File: src/rtl/beep_seq_if.sv
// ----------------------------------------------------------------------------
// beep_seq_if -- note request channel for the beep_seq buzzer sequencer.
//
// A note is a (half-period, duration) pair offered with a valid/ready
// handshake; it is transferred on any rising edge where both are high.
//
// Signals:
//   req_valid        producer -> sequencer  note request valid
//   req_ready        sequencer -> producer  note FIFO can accept a note
//   req_half_period  producer -> sequencer  tone half-period in clock cycles, 0 = rest
//   req_dur_ms       producer -> sequencer  note duration in milliseconds
//
// Modports:
//   master  the note producer
//   slave   the sequencer (beep_seq)
// ----------------------------------------------------------------------------
interface beep_seq_if #(
    parameter int HP_W  = 32,
    parameter int DUR_W = 16
);
    logic             req_valid;
    logic             req_ready;
    logic [HP_W-1:0]  req_half_period;
    logic [DUR_W-1:0] req_dur_ms;

    modport master (
        output req_valid,
        output req_half_period,
        output req_dur_ms,
        input  req_ready
    );

    modport slave (
        input  req_valid,
        input  req_half_period,
        input  req_dur_ms,
        output req_ready
    );
endinterface

File: src/rtl/beep_seq.sv
// ----------------------------------------------------------------------------
// beep_seq -- queued buzzer note sequencer.
//
// Notes arrive over a valid/ready channel into a small FIFO and are played
// one after another as a square wave on an active-low buzzer output. Each
// note toggles the output every half-period clock cycles for a duration
// measured in milliseconds; a half-period of zero is a silent rest.
//
// Optional feature (compile-time macro BEEP_GAP_EN):
//   defined   -> a silent GAP of GAP_MS milliseconds follows every note
//   undefined -> the next queued note starts on the cycle after a note ends
//
// Parameters:
//   CLK_FREQ  sys_clk frequency in Hz (1 ms = CLK_FREQ/1000 cycles)
//   HP_W      half-period field width
//   DUR_W     duration field width (ms)
//   DEPTH     note FIFO depth, power of two, >= 2
//   GAP_MS    inter-note silence in ms (BEEP_GAP_EN builds only)
//
// Ports:
//   sys_clk     in   sole clock, rising edge
//   sys_rst_n   in   asynchronous active-low reset
//   req         if   note request channel (beep_seq_if.slave)
//   abort       in   flush the queue and silence the output
//   beep        out  buzzer drive, active-low, idles at 1
//   busy        out  high while a note/gap is in progress or notes are queued
//   fifo_level  out  number of queued notes
// ----------------------------------------------------------------------------
module beep_seq #(
    parameter int CLK_FREQ = 50_000_000,
    parameter int HP_W     = 32,
    parameter int DUR_W    = 16,
    parameter int DEPTH    = 4,
    parameter int GAP_MS   = 20
) (
    input  logic                     sys_clk,
    input  logic                     sys_rst_n,
    beep_seq_if.slave                req,
    input  logic                     abort,
    output logic                     beep,
    output logic                     busy,
    output logic [$clog2(DEPTH):0]   fifo_level
);

    localparam int PTR_W  = $clog2(DEPTH);
    localparam int LVL_W  = PTR_W + 1;
    localparam int MS_CYC = CLK_FREQ / 1000;
    localparam int MS_W   = (MS_CYC > 1) ? $clog2(MS_CYC) : 1;
    localparam logic [MS_W-1:0] MS_LAST = MS_W'(MS_CYC - 1);

    if (DEPTH < 2 || (DEPTH & (DEPTH - 1)) != 0) begin : g_bad_depth
        $error("beep_seq: DEPTH must be a power of two >= 2");
    end
    if (CLK_FREQ < 1000 || GAP_MS < 0) begin : g_bad_timing
        $error("beep_seq: CLK_FREQ must be >= 1000 and GAP_MS >= 0");
    end

`ifdef BEEP_GAP_EN
    localparam int GAP_W = (GAP_MS > 1) ? $clog2(GAP_MS) : 1;
    localparam logic [GAP_W-1:0] GAP_LAST = GAP_W'((GAP_MS > 0) ? GAP_MS - 1 : 0);

    typedef enum logic [1:0] {
        S_IDLE,
        S_TONE,
        S_GAP
    } state_t;
`else
    typedef enum logic {
        S_IDLE,
        S_TONE
    } state_t;
`endif

    // Note FIFO
    logic [HP_W-1:0]  mem_hp  [DEPTH];
    logic [DUR_W-1:0] mem_dur [DEPTH];
    logic [PTR_W-1:0] wr_ptr;
    logic [PTR_W-1:0] rd_ptr;
    logic [LVL_W-1:0] count;
    logic             rdy_en;
    logic             fifo_empty;
    logic             fifo_full;
    logic             push;
    logic             pop;

    // Note being played
    logic [HP_W-1:0]  hp_q;
    logic [DUR_W-1:0] dur_q;

    // Sequencer state and counters
    state_t           state;
    logic             beep_q;
    logic [HP_W-1:0]  tone_cnt;
    logic [MS_W-1:0]  ms_cnt;
    logic [DUR_W-1:0] dur_cnt;
`ifdef BEEP_GAP_EN
    logic [GAP_W-1:0] gap_cnt;
    logic             gap_end;
`endif
    logic             ms_tick;
    logic             tone_end;
    logic             tone_flip;

    assign fifo_empty = (count == '0);
    assign fifo_full  = (count == LVL_W'(DEPTH));

    // rdy_en keeps ready low for the whole time reset is asserted; it rises
    // on the first clock edge after release.
    assign req.req_ready = rdy_en && !fifo_full && !abort;
    assign push          = req.req_valid && req.req_ready;

    assign ms_tick   = (ms_cnt == MS_LAST);
    // A zero-length note ends on its first TONE cycle; otherwise the note
    // ends on the ms tick that completes its last millisecond.
    assign tone_end  = (dur_q == '0) || (ms_tick && (dur_cnt == dur_q - DUR_W'(1)));
    assign tone_flip = (hp_q != '0) && (tone_cnt == hp_q - HP_W'(1));
`ifdef BEEP_GAP_EN
    assign gap_end   = (GAP_MS == 0) || (ms_tick && (gap_cnt == GAP_LAST));
`endif

    // Head-of-queue fetch: from IDLE, or straight from the end of a tone
    // when there is no inter-note gap. abort suppresses any fetch.
    always_comb begin
        pop = 1'b0;
        if (!abort && !fifo_empty) begin
            if (state == S_IDLE) begin
                pop = 1'b1;
            end
`ifndef BEEP_GAP_EN
            if (state == S_TONE && tone_end) begin
                pop = 1'b1;
            end
`endif
        end
    end

    // FIFO pointers and occupancy
    always_ff @(posedge sys_clk or negedge sys_rst_n) begin
        if (!sys_rst_n) begin
            rdy_en <= 1'b0;
            wr_ptr <= '0;
            rd_ptr <= '0;
            count  <= '0;
        end else begin
            rdy_en <= 1'b1;
            if (abort) begin
                wr_ptr <= '0;
                rd_ptr <= '0;
                count  <= '0;
            end else begin
                if (push) begin
                    wr_ptr <= wr_ptr + PTR_W'(1);
                end
                if (pop) begin
                    rd_ptr <= rd_ptr + PTR_W'(1);
                end
                case ({push, pop})
                    2'b10:   count <= count + LVL_W'(1);
                    2'b01:   count <= count - LVL_W'(1);
                    default: count <= count;
                endcase
            end
        end
    end

    // FIFO storage and current-note registers (data only, no reset)
    always_ff @(posedge sys_clk) begin
        if (push) begin
            mem_hp[wr_ptr]  <= req.req_half_period;
            mem_dur[wr_ptr] <= req.req_dur_ms;
        end
        if (pop) begin
            hp_q  <= mem_hp[rd_ptr];
            dur_q <= mem_dur[rd_ptr];
        end
    end

    // Sequencer FSM with registered buzzer output
    always_ff @(posedge sys_clk or negedge sys_rst_n) begin
        if (!sys_rst_n) begin
            state    <= S_IDLE;
            beep_q   <= 1'b1;
            tone_cnt <= '0;
            ms_cnt   <= '0;
            dur_cnt  <= '0;
`ifdef BEEP_GAP_EN
            gap_cnt  <= '0;
`endif
        end else if (abort) begin
            state    <= S_IDLE;
            beep_q   <= 1'b1;
            tone_cnt <= '0;
            ms_cnt   <= '0;
            dur_cnt  <= '0;
`ifdef BEEP_GAP_EN
            gap_cnt  <= '0;
`endif
        end else begin
            case (state)
                S_IDLE: begin
                    if (pop) begin
                        state    <= S_TONE;
                        beep_q   <= 1'b1;
                        tone_cnt <= '0;
                        ms_cnt   <= '0;
                        dur_cnt  <= '0;
                    end
                end

                S_TONE: begin
                    if (tone_end) begin
                        // Output returns high on the cycle after the note,
                        // and every counter restarts from zero for whatever
                        // comes next.
                        beep_q   <= 1'b1;
                        tone_cnt <= '0;
                        ms_cnt   <= '0;
                        dur_cnt  <= '0;
`ifdef BEEP_GAP_EN
                        state    <= S_GAP;
                        gap_cnt  <= '0;
`else
                        state    <= pop ? S_TONE : S_IDLE;
`endif
                    end else begin
                        ms_cnt <= ms_tick ? '0 : ms_cnt + MS_W'(1);
                        if (ms_tick) begin
                            dur_cnt <= dur_cnt + DUR_W'(1);
                        end
                        if (tone_flip) begin
                            tone_cnt <= '0;
                            beep_q   <= ~beep_q;
                        end else if (hp_q != '0) begin
                            tone_cnt <= tone_cnt + HP_W'(1);
                        end
                    end
                end

`ifdef BEEP_GAP_EN
                S_GAP: begin
                    if (gap_end) begin
                        state   <= S_IDLE;
                        ms_cnt  <= '0;
                        gap_cnt <= '0;
                    end else begin
                        ms_cnt <= ms_tick ? '0 : ms_cnt + MS_W'(1);
                        if (ms_tick) begin
                            gap_cnt <= gap_cnt + GAP_W'(1);
                        end
                    end
                end
`endif

                default: begin
                    state <= S_IDLE;
                end
            endcase
        end
    end

    assign beep       = beep_q;
    assign busy       = (state != S_IDLE) || !fifo_empty;
    assign fifo_level = count;

endmodule

File: src/flat_wrapper.sv
// flat-port wrapper written by rule: the top's interface ports become plain ports
module beep_seq_flat 
#(
    parameter int CLK_FREQ = 50_000_000,
    parameter int HP_W     = 32,
    parameter int DUR_W    = 16,
    parameter int DEPTH    = 4,
    parameter int GAP_MS   = 20
)
  (sys_clk, sys_rst_n, abort, beep, busy, fifo_level, req_req_valid, req_req_half_period, req_req_dur_ms, req_req_ready);
  beep_seq_if #(.HP_W(HP_W), .DUR_W(DUR_W)) req_i ();
  input  logic sys_clk;
  input  logic sys_rst_n;
  input  logic abort;
  output logic beep;
  output logic busy;
  output logic [$clog2(DEPTH):0] fifo_level;
  input wire logic [$bits(req_i.req_valid)-1:0] req_req_valid;
  input wire logic [$bits(req_i.req_half_period)-1:0] req_req_half_period;
  input wire logic [$bits(req_i.req_dur_ms)-1:0] req_req_dur_ms;
  output wire logic [$bits(req_i.req_ready)-1:0] req_req_ready;
  assign req_i.req_valid = req_req_valid;
  assign req_i.req_half_period = req_req_half_period;
  assign req_i.req_dur_ms = req_req_dur_ms;
  assign req_req_ready = req_i.req_ready;
  beep_seq #(.CLK_FREQ(CLK_FREQ), .HP_W(HP_W), .DUR_W(DUR_W), .DEPTH(DEPTH), .GAP_MS(GAP_MS)) u_core (.sys_clk(sys_clk), .sys_rst_n(sys_rst_n), .req(req_i), .abort(abort), .beep(beep), .busy(busy), .fifo_level(fifo_level));
endmodule
File: config.mk
export PLATFORM = ihp-sg13g2
export DESIGN_NAME = beep_seq_flat
export DESIGN_NICKNAME = d
export VERILOG_FILES = /design/src/rtl/beep_seq_if.sv /design/src/rtl/beep_seq.sv /design/src/flat_wrapper.sv
export SDC_FILE = /design/constraint.sdc
export NUM_CORES = 1
export LEC_CHECK = 0
export ABC_AREA = 1
export BUFFER_PORTS_ARGS = -buffer_cell sg13g2_buf_2
export CAP_MARGIN = 20
export CORE_MARGIN = 22
export CORE_UTILIZATION = 55
export DETAILED_ROUTE_END_ITERATION = 8
export PLACE_DENSITY = 0.76
export SLEW_MARGIN = 20
export SYNTH_ARGS = -nofsm -noshare
export SYNTH_HDL_FRONTEND = slang
export SYNTH_SLANG_ARGS = --single-unit
File: constraint.sdc
create_clock -name sys_clk -period 2.6 [get_ports sys_clk]
set_clock_uncertainty 0.15 [all_clocks]
set_input_delay 0.26 -clock sys_clk [delete_from_list [all_inputs] [get_ports sys_clk]]
set_output_delay 0.26 -clock sys_clk [all_outputs]
set_load 0.05 [all_outputs]
==> impl_metrics.env, run 1 <==
export IMPL_wl_per_cell_um=22.2
export IMPL_p_per_area_mw_per_mm2=450
export IMPL_drt_first_iter_violations=575
export IMPL_area_delta_synth_final_pct=21.1
export IMPL_clk_pin_slew_ns=0.03
export IMPL_syn_cell_area_mm2=0.0283
export IMPL_min_period_ns=2.73
export IMPL_worstPathMaxFanout=7
export IMPL_post_route_util=0.679
export IMPL_worst_slew_pin_slew_ns=0.571
export IMPL_synth_top_cell_by_area="dfrbpq_1"
export IMPL_grt_pass1_wl_um=83300
export IMPL_clk_latency_ns=0.31
export IMPL_vias=13439
export IMPL_wl_metal2_um=27700
export IMPL_relSlewSlack=0.772
export IMPL_syn_area_per_cell_um2=15.2
export IMPL_yosysSeqAreaShare=0.543
export IMPL_initial_core_util=0.561
export IMPL_core_area_mm2=0.0505
export IMPL_nWellTaps=0
export IMPL_placed_area_mm2=0.0315
export IMPL_grtUsageTotal=0.0927
export IMPL_fanout_violations=0
export IMPL_drt_first_pass_iters=4
export IMPL_cts_buffers=49
export IMPL_leakagePower_uw=1.21
export IMPL_grt_pass1_vias=13286
export IMPL_synth_warnings=1
export IMPL_r2r_end="u_core.tone_cnt[26]$_DFFE_PN0P_"
export IMPL_final_hold_viol_count=0
export IMPL_htree_levels=3
export IMPL_required_ns=2.64
export IMPL_critPathCaptureType="register"
export IMPL_wirelength_um=52200
export IMPL_final_common_cell="nand2_1"
export IMPL_min_delay_path_class="input pin to register"
export IMPL_crit_path_end="u_core.tone_cnt[26]$_DFFE_PN0P_"
export IMPL_postRouteAntennaNets=0
export IMPL_die_area_mm2=0.0734
export IMPL_worst_slack_ns=-0.125
export IMPL_overflow=0
export IMPL_max_freq_mhz=367
export IMPL_pre_cts_slack_ns=-0.0710
export IMPL_slew_violations=0
export IMPL_crit_start="u_core.hp_q[0]$_DFFE_PP_"
export IMPL_design_area_mm2=0.0343
export IMPL_yosys_area_top_type_share=0.543
export IMPL_ys_types=31
export IMPL_worstSetupPathType="register to register"
export IMPL_antenna_cells=0
export IMPL_die_width_um=271
export IMPL_tritoncts="done"
export IMPL_fp_dieH_um=271
export IMPL_post_route_period_util=1.05
export IMPL_io_buffer_count=57
export IMPL_arrival_ns=2.76
export IMPL_rows=59
export IMPL_failed_checks="negative setup slack"
export IMPL_dp_hpwl_um=39700
export IMPL_dr_wl_metal3_um=22800
export IMPL_synth_area_leaders="dfrbpq_1, nand2_1, o21ai_1, a21oi_1, nor2_1"
export IMPL_gp_congestion=0.483
export IMPL_clk_path_buf_depth=3
export IMPL_status="complete, but fails checks"
export IMPL_wl_metal4_um=1810
export IMPL_grt_start_max_net_pins=9
export IMPL_setup_violations=33
export IMPL_synthCells=1865
export IMPL_cts_root_buffer="buf_8"
export IMPL_via_per_inst=5.71
export IMPL_drcViolationCount=0
export IMPL_final_cell_mix="nand2_1, dfrbpq_1, tiehi, o21ai_1, buf_1"
export IMPL_reg2reg_slack_ns=-0.13
export IMPL_synth_seq_cells=314
export IMPL_cts_sinks=314
export IMPL_grt_setup_unrepaired="true"
export IMPL_vdd_ir_drop_max_mv=6.77
export IMPL_cp_start_kind="register"
export IMPL_r2r_start="u_core.hp_q[0]$_DFFE_PP_"
export IMPL_ios=58
export IMPL_filler_cell_count=2470
export IMPL_rr_worst_depth=23
export IMPL_antenna_found_initial=0
export IMPL_fin_nets=2405
export IMPL_drive_above_1_share=0.114
export IMPL_max_cap_violations=0
==> cells in the mapped netlist <==
cell type,n
mux2_1,12
a21oi_1,158
inv_4,1
dfrbpq_1,314
xor2_1,8
nor4_1,1
nand3_1,55
buf_8,3
o21ai_1,202
nor2b_2,2
xnor2_1,38
a22oi_1,48
nor3_1,54
a21oi_2,1
buf_1,93
and3_1,1
tiehi,1
nand4_1,15
nand3b_1,1
nor3_2,22
nor2_2,15
nand2_2,5
inv_1,163
and2_1,4
inv_2,1
nand2b_1,11
a221oi_1,3
buf_2,4
nor2b_1,18
nor2_1,164
nand2_1,447
==> registers in the layout (all words and copies together) (netlist names) <==
register	cells
u_core.dur_q	16
u_core.mem_hp	128
u_core.mem_dur	64
u_core.tone_cnt	32
u_core.dur_cnt	16
u_core.ms_cnt	16
u_core.rdy_en	1
u_core.state	1
u_core.fifo_level	3
u_core.wr_ptr	2
u_core.beep	1
u_core.hp_q	32
u_core.rd_ptr	2
==> layout make-up <==
cell class              count  area, um2  area share
tie cells                 241       1750      0.0510
multi-input cells        1285      11500       0.335
inverters                 165        905      0.0264
repair buffers            297       2710      0.0791
flip-flops and latches    314      15400       0.449
clock buffers              50       2070      0.0604
==> worst min path at each step <==
stage	start	to	slack [ns]	cells past startpoint
finish	req_req_half_period[24]	u_core.mem_hp[3][24]$_DFFE_PP_	0.04	3
global route	req_req_half_period[17]	u_core.mem_hp[0][17]$_DFFE_PP_	0.01	3
CTS	req_req_dur_ms[10]	u_core.mem_dur[2][10]$_DFFE_PP_	0.01	3
detailed placement	u_core.mem_hp[3][21]$_DFFE_PP_	u_core.mem_hp[3][21]$_DFFE_PP_	0.13	2
global placement	u_core.mem_dur[2][2]$_DFFE_PP_	u_core.mem_dur[2][2]$_DFFE_PP_	0.13	2
floorplan	u_core.mem_dur[0][0]$_DFFE_PP_	u_core.mem_dur[0][0]$_DFFE_PP_	0.12	2
==> power breakdown <==
group / internal [uW] / switching (uW)
Combinational: 1280 / 2080
Sequential: 7770 / 393
Clock: 2540 / 1370
Total: 11600 / 3840
==> per-layer routing <==
| metal | vias to the layer above | share of wire | global-route usage |
|---|---|---|---|
| Metal5 | - | 0 | 0 |
| Metal4 | 0 | 0.035 | 0.000591 |
| Metal3 | 320 | 0.44 | 0.147 |
| Metal2 | 6034 | 0.53 | 0.232 |
| Metal1 | 7085 | - | - |
==> cells by family after synthesis <==
group,Yosys count,synth area share
flops,314,0.543
simple gates,815,0.230
other cells,1,0.000256
compound gates,412,0.136
xor+xnor,46,0.0236
buf+inv,265,0.0596
mux,12,0.00768
==> through the flow <==
stage                     setup TNS (ns)  total power (uW)  hold WS, ns  std cells
after floorplan                        0             10200        0.118       2105
after global placement            -0.128             11200        0.127       2254
after detailed placement           -1.07             11300        0.132       2254
after CTS                         -0.401             15300       0.0120       2335
after global routing               -9.15             16100       0.0147       2352
final                              -3.44             15400       0.0414       2352
==> what timing repair did <==
action	4_1_cts	5_1_grt
setup buffers	30	19
setup endpoints to repair	27	109
pin swaps	22	34
hold endpoints to repair	6	0
hold buffers	2	0
gates resized for setup	18	53
==> worst max-delay path, stage by stage, from the launching register on <==
cell and delay (ns):
dfrbpq_2 0.18, nor2_2 0.06, nand3_1 0.10, buf_1 0.09, nor2_2 0.07, nand2_2 0.06
nor2_2 0.07, nand4_1 0.16, nor3_2 0.15, nand4_1 0.18, nor2_2 0.11, buf_8 0.11
nand2_2 0.08, inv_4 0.05, nand2_2 0.09, nor2_2 0.09, xnor2_1 0.12, nand2b_1 0.12
nor2b_2 0.12, nand3_1 0.13, nand2_2 0.08, buf_8 0.10, buf_2 0.08, nor3_2 0.03
(Power assumes the default switching activity.)
==> inputs of run 2 (changes only) <==
- CORE_UTILIZATION: 55 -> 45
- CTS_BUF_LIST: default -> sg13g2_buf_16
- MAX_ROUTING_LAYER: default -> Metal4
- PLACE_DENSITY: 0.76 -> 0.64
==> run 2 against run 1 <==
The run now ends clean. Sequential share of layout area is 0.19 points lower. Setup slack better by 0.15 ns. Critical path depth stayed put. Final cell count hardly changed. Via count is 3.3% lower. Maximum frequency is 5.8% higher. Critical path type unchanged. Critical endpoint is now u_core.tone_cnt[11]$_DFFE_PN0P_. Largest power group unchanged.
==> impl_metrics.env, run 2 (synthesis results as in run 1) <==
export IMPL_wirelength_um=51900
export IMPL_clk_path_buf_depth=3
export IMPL_placed_area_mm2=0.0315
export IMPL_antenna_found_initial=0
export IMPL_drive_above_1_share=0.111
export IMPL_fin_nets=2406
export IMPL_vdd_ir_drop_max_mv=13.4
export IMPL_required_ns=2.58
export IMPL_critPathCaptureType="register"
export IMPL_cp_start_kind="register"
export IMPL_top_register="u_core.mem_hp"
export IMPL_wl_metal4_um=1030
export IMPL_final_hold_viol_count=0
export IMPL_antenna_cells=0
export IMPL_setup_violations=0
export IMPL_cts_sinks=314
export IMPL_via_per_inst=5.53
export IMPL_max_freq_mhz=388
export IMPL_ios=58
export IMPL_final_cell_mix="nand2_1, dfrbpq_1, tiehi, o21ai_1, buf_1"
export IMPL_wl_metal2_um=27700
export IMPL_overflow=0
export IMPL_relSlewSlack=0.830
export IMPL_filler_cell_count=3512
export IMPL_fp_dieH_um=295
export IMPL_drcViolationCount=0
export IMPL_postRouteAntennaNets=0
export IMPL_area_delta_synth_final_pct=21.6
export IMPL_worstPathMaxFanout=8
export IMPL_core_area_mm2=0.0625
export IMPL_worst_slew_pin_slew_ns=0.426
export IMPL_top_layer_used="Metal4"
export IMPL_fanout_violations=0
export IMPL_arrival_ns=2.56
export IMPL_drt_first_pass_iters=8
export IMPL_wl_per_cell_um=22.1
export IMPL_max_cap_violations=0
export IMPL_grtUsageTotal=0.109
export IMPL_htree_levels=3
export IMPL_rows=66
export IMPL_grt_pass1_vias=13423
export IMPL_nWellTaps=0
export IMPL_worstSetupPathType="register to register"
export IMPL_io_buffer_count=57
export IMPL_dr_wl_metal3_um=23200
export IMPL_cts_buffers=49
export IMPL_clk_latency_ns=0.26
export IMPL_post_route_period_util=0.991
export IMPL_dp_hpwl_um=40300
export IMPL_gp_congestion=0.594
export IMPL_largest_reg_flops=128
export IMPL_min_delay_path_class="input pin to asynchronous set/reset pin"
export IMPL_final_cell_count_no_fill=2353
export IMPL_slew_violations=0
export IMPL_design_area_mm2=0.0345
export IMPL_min_period_ns=2.58
export IMPL_status="completed"
export IMPL_initial_core_util=0.453
export IMPL_dp_cells=2263
export IMPL_clk_pin_slew_ns=0.02
export IMPL_cts_root_buffer="buf_16"
export IMPL_vias=13001
export IMPL_top_regs="u_core.mem_hp x128, u_core.mem_dur x64"
export IMPL_grt_setup_unrepaired="true"
export IMPL_die_area_mm2=0.0870
export IMPL_grt_start_max_net_pins=9
export IMPL_leakagePower_uw=1.92
export IMPL_drt_first_iter_violations=631
export IMPL_p_per_area_mw_per_mm2=453
export IMPL_tritoncts="done"
export IMPL_grt_pass1_wl_um=82900
export IMPL_die_width_um=295
export IMPL_final_common_cell="nand2_1"
## run 2: cell types whose count changed in the layout (fill, tap and decap cells not counted), moves of 3 or more
cell | before | now
nand2_1 | 420 | 433
buf_8 | 21 | 8
nor2_1 | 151 | 147
nor2_2 | 28 | 32
nand2_2 | 32 | 19
buf_16 | 44 | 53
nor3_2 | 30 | 33
buf_4 | 8 | 14
nor3_1 | 46 | 43
## run 2: cell type report
type                       instances  area (um2)  share of cell area
sequential                       314       15400               0.447
multi-input combinational       1285       11500               0.332
timing repair buffer             298        2690              0.0779
clock buffer                      50        2270              0.0658
tie                              241        1750              0.0508
inverter                         165         909              0.0264
## run 2: layer usage
layer | track usage | vias up
Metal1 | - | 7087
Metal2 | 0.189 | 5719
Metal3 | 0.131 | 195
Metal4 | 0.000350 | 0
Metal5 | - | -
## run 2: through the flow
step / utilization / hold WS [ns] / setup slack (ns) / TNS (ns) / power (uW)
6_report: 0.551 / 0.0652 / 0.0243 / 0 / 15600
4_1_cts: 0.544 / 0.0285 / -0.0244 / -0.265 / 15600
3_3_place_gp: 0.504 / 0.128 / -0.0260 / -0.0776 / 11200
2_1_floorplan: - / 0.118 / 0.0801 / 0 / 10200
3_5_place_dp: 0.505 / 0.131 / -0.115 / -1.72 / 11300
5_1_grt: 0.551 / 0.0305 / -0.186 / -4.91 / 16300
## run 2: critical path: stages (launching register included)
cell	delay, ns
dfrbpq_2	0.18
nor2_2	0.06
nand3_1	0.11
nor2_2	0.08
nand2_2	0.07
nor2_2	0.07
nand4_1	0.16
nor3_2	0.15
nand4_1	0.18
nor2_2	0.10
buf_8	0.10
nand2_2	0.08
inv_4	0.05
nand2_2	0.09
nor2_2	0.10
xnor2_1	0.11
nand2_1	0.10
nand2_1	0.07
nor2b_2	0.03
nand3_1	0.06
nand2_2	0.07
buf_8	0.11
buf_16	0.09
nor3_2	0.08
## run 2: timing repair
| item | in CTS | in global routing |
|---|---|---|
| resized for setup | 9 | 55 |
| endpoints found under the hold margin | 3 | 0 |
| endpoints found under the setup margin | 43 | 108 |
| hold buffers | 1 | 0 |
| setup buffers | 21 | 21 |
| pin swaps | 12 | 35 |
## run 2: power breakdown
| group | internal, uW | switching (uW) |
|---|---|---|
| logic | 1230 | 2030 |
| registers | 7770 | 384 |
| clock network | 2800 | 1410 |
| total | 11800 | 3820 |
## run 2: final timing paths
check | startpoint | end | slack (ns) | cells past startpoint
min in group sys_clk | req_req_dur_ms[13] | u_core.mem_dur[2][13]$_DFFE_PP_ | 0.08 | 3
max in group asynchronous | sys_rst_n | u_core.tone_cnt[26]$_DFFE_PN0P_ | 1.68 | 3
worst max register to register | u_core.hp_q[0]$_DFFE_PP_ | u_core.tone_cnt[11]$_DFFE_PN0P_ | 0.02 | 23
worst min register to register | u_core.mem_hp[1][19]$_DFFE_PP_ | u_core.mem_hp[1][19]$_DFFE_PP_ | 0.14 | 2
worst min-delay path | sys_rst_n | u_core.ms_cnt[10]$_DFFE_PN0P_ | 0.07 | 1
worst max-delay path | u_core.hp_q[0]$_DFFE_PP_ | u_core.tone_cnt[11]$_DFFE_PN0P_ | 0.02 | 23
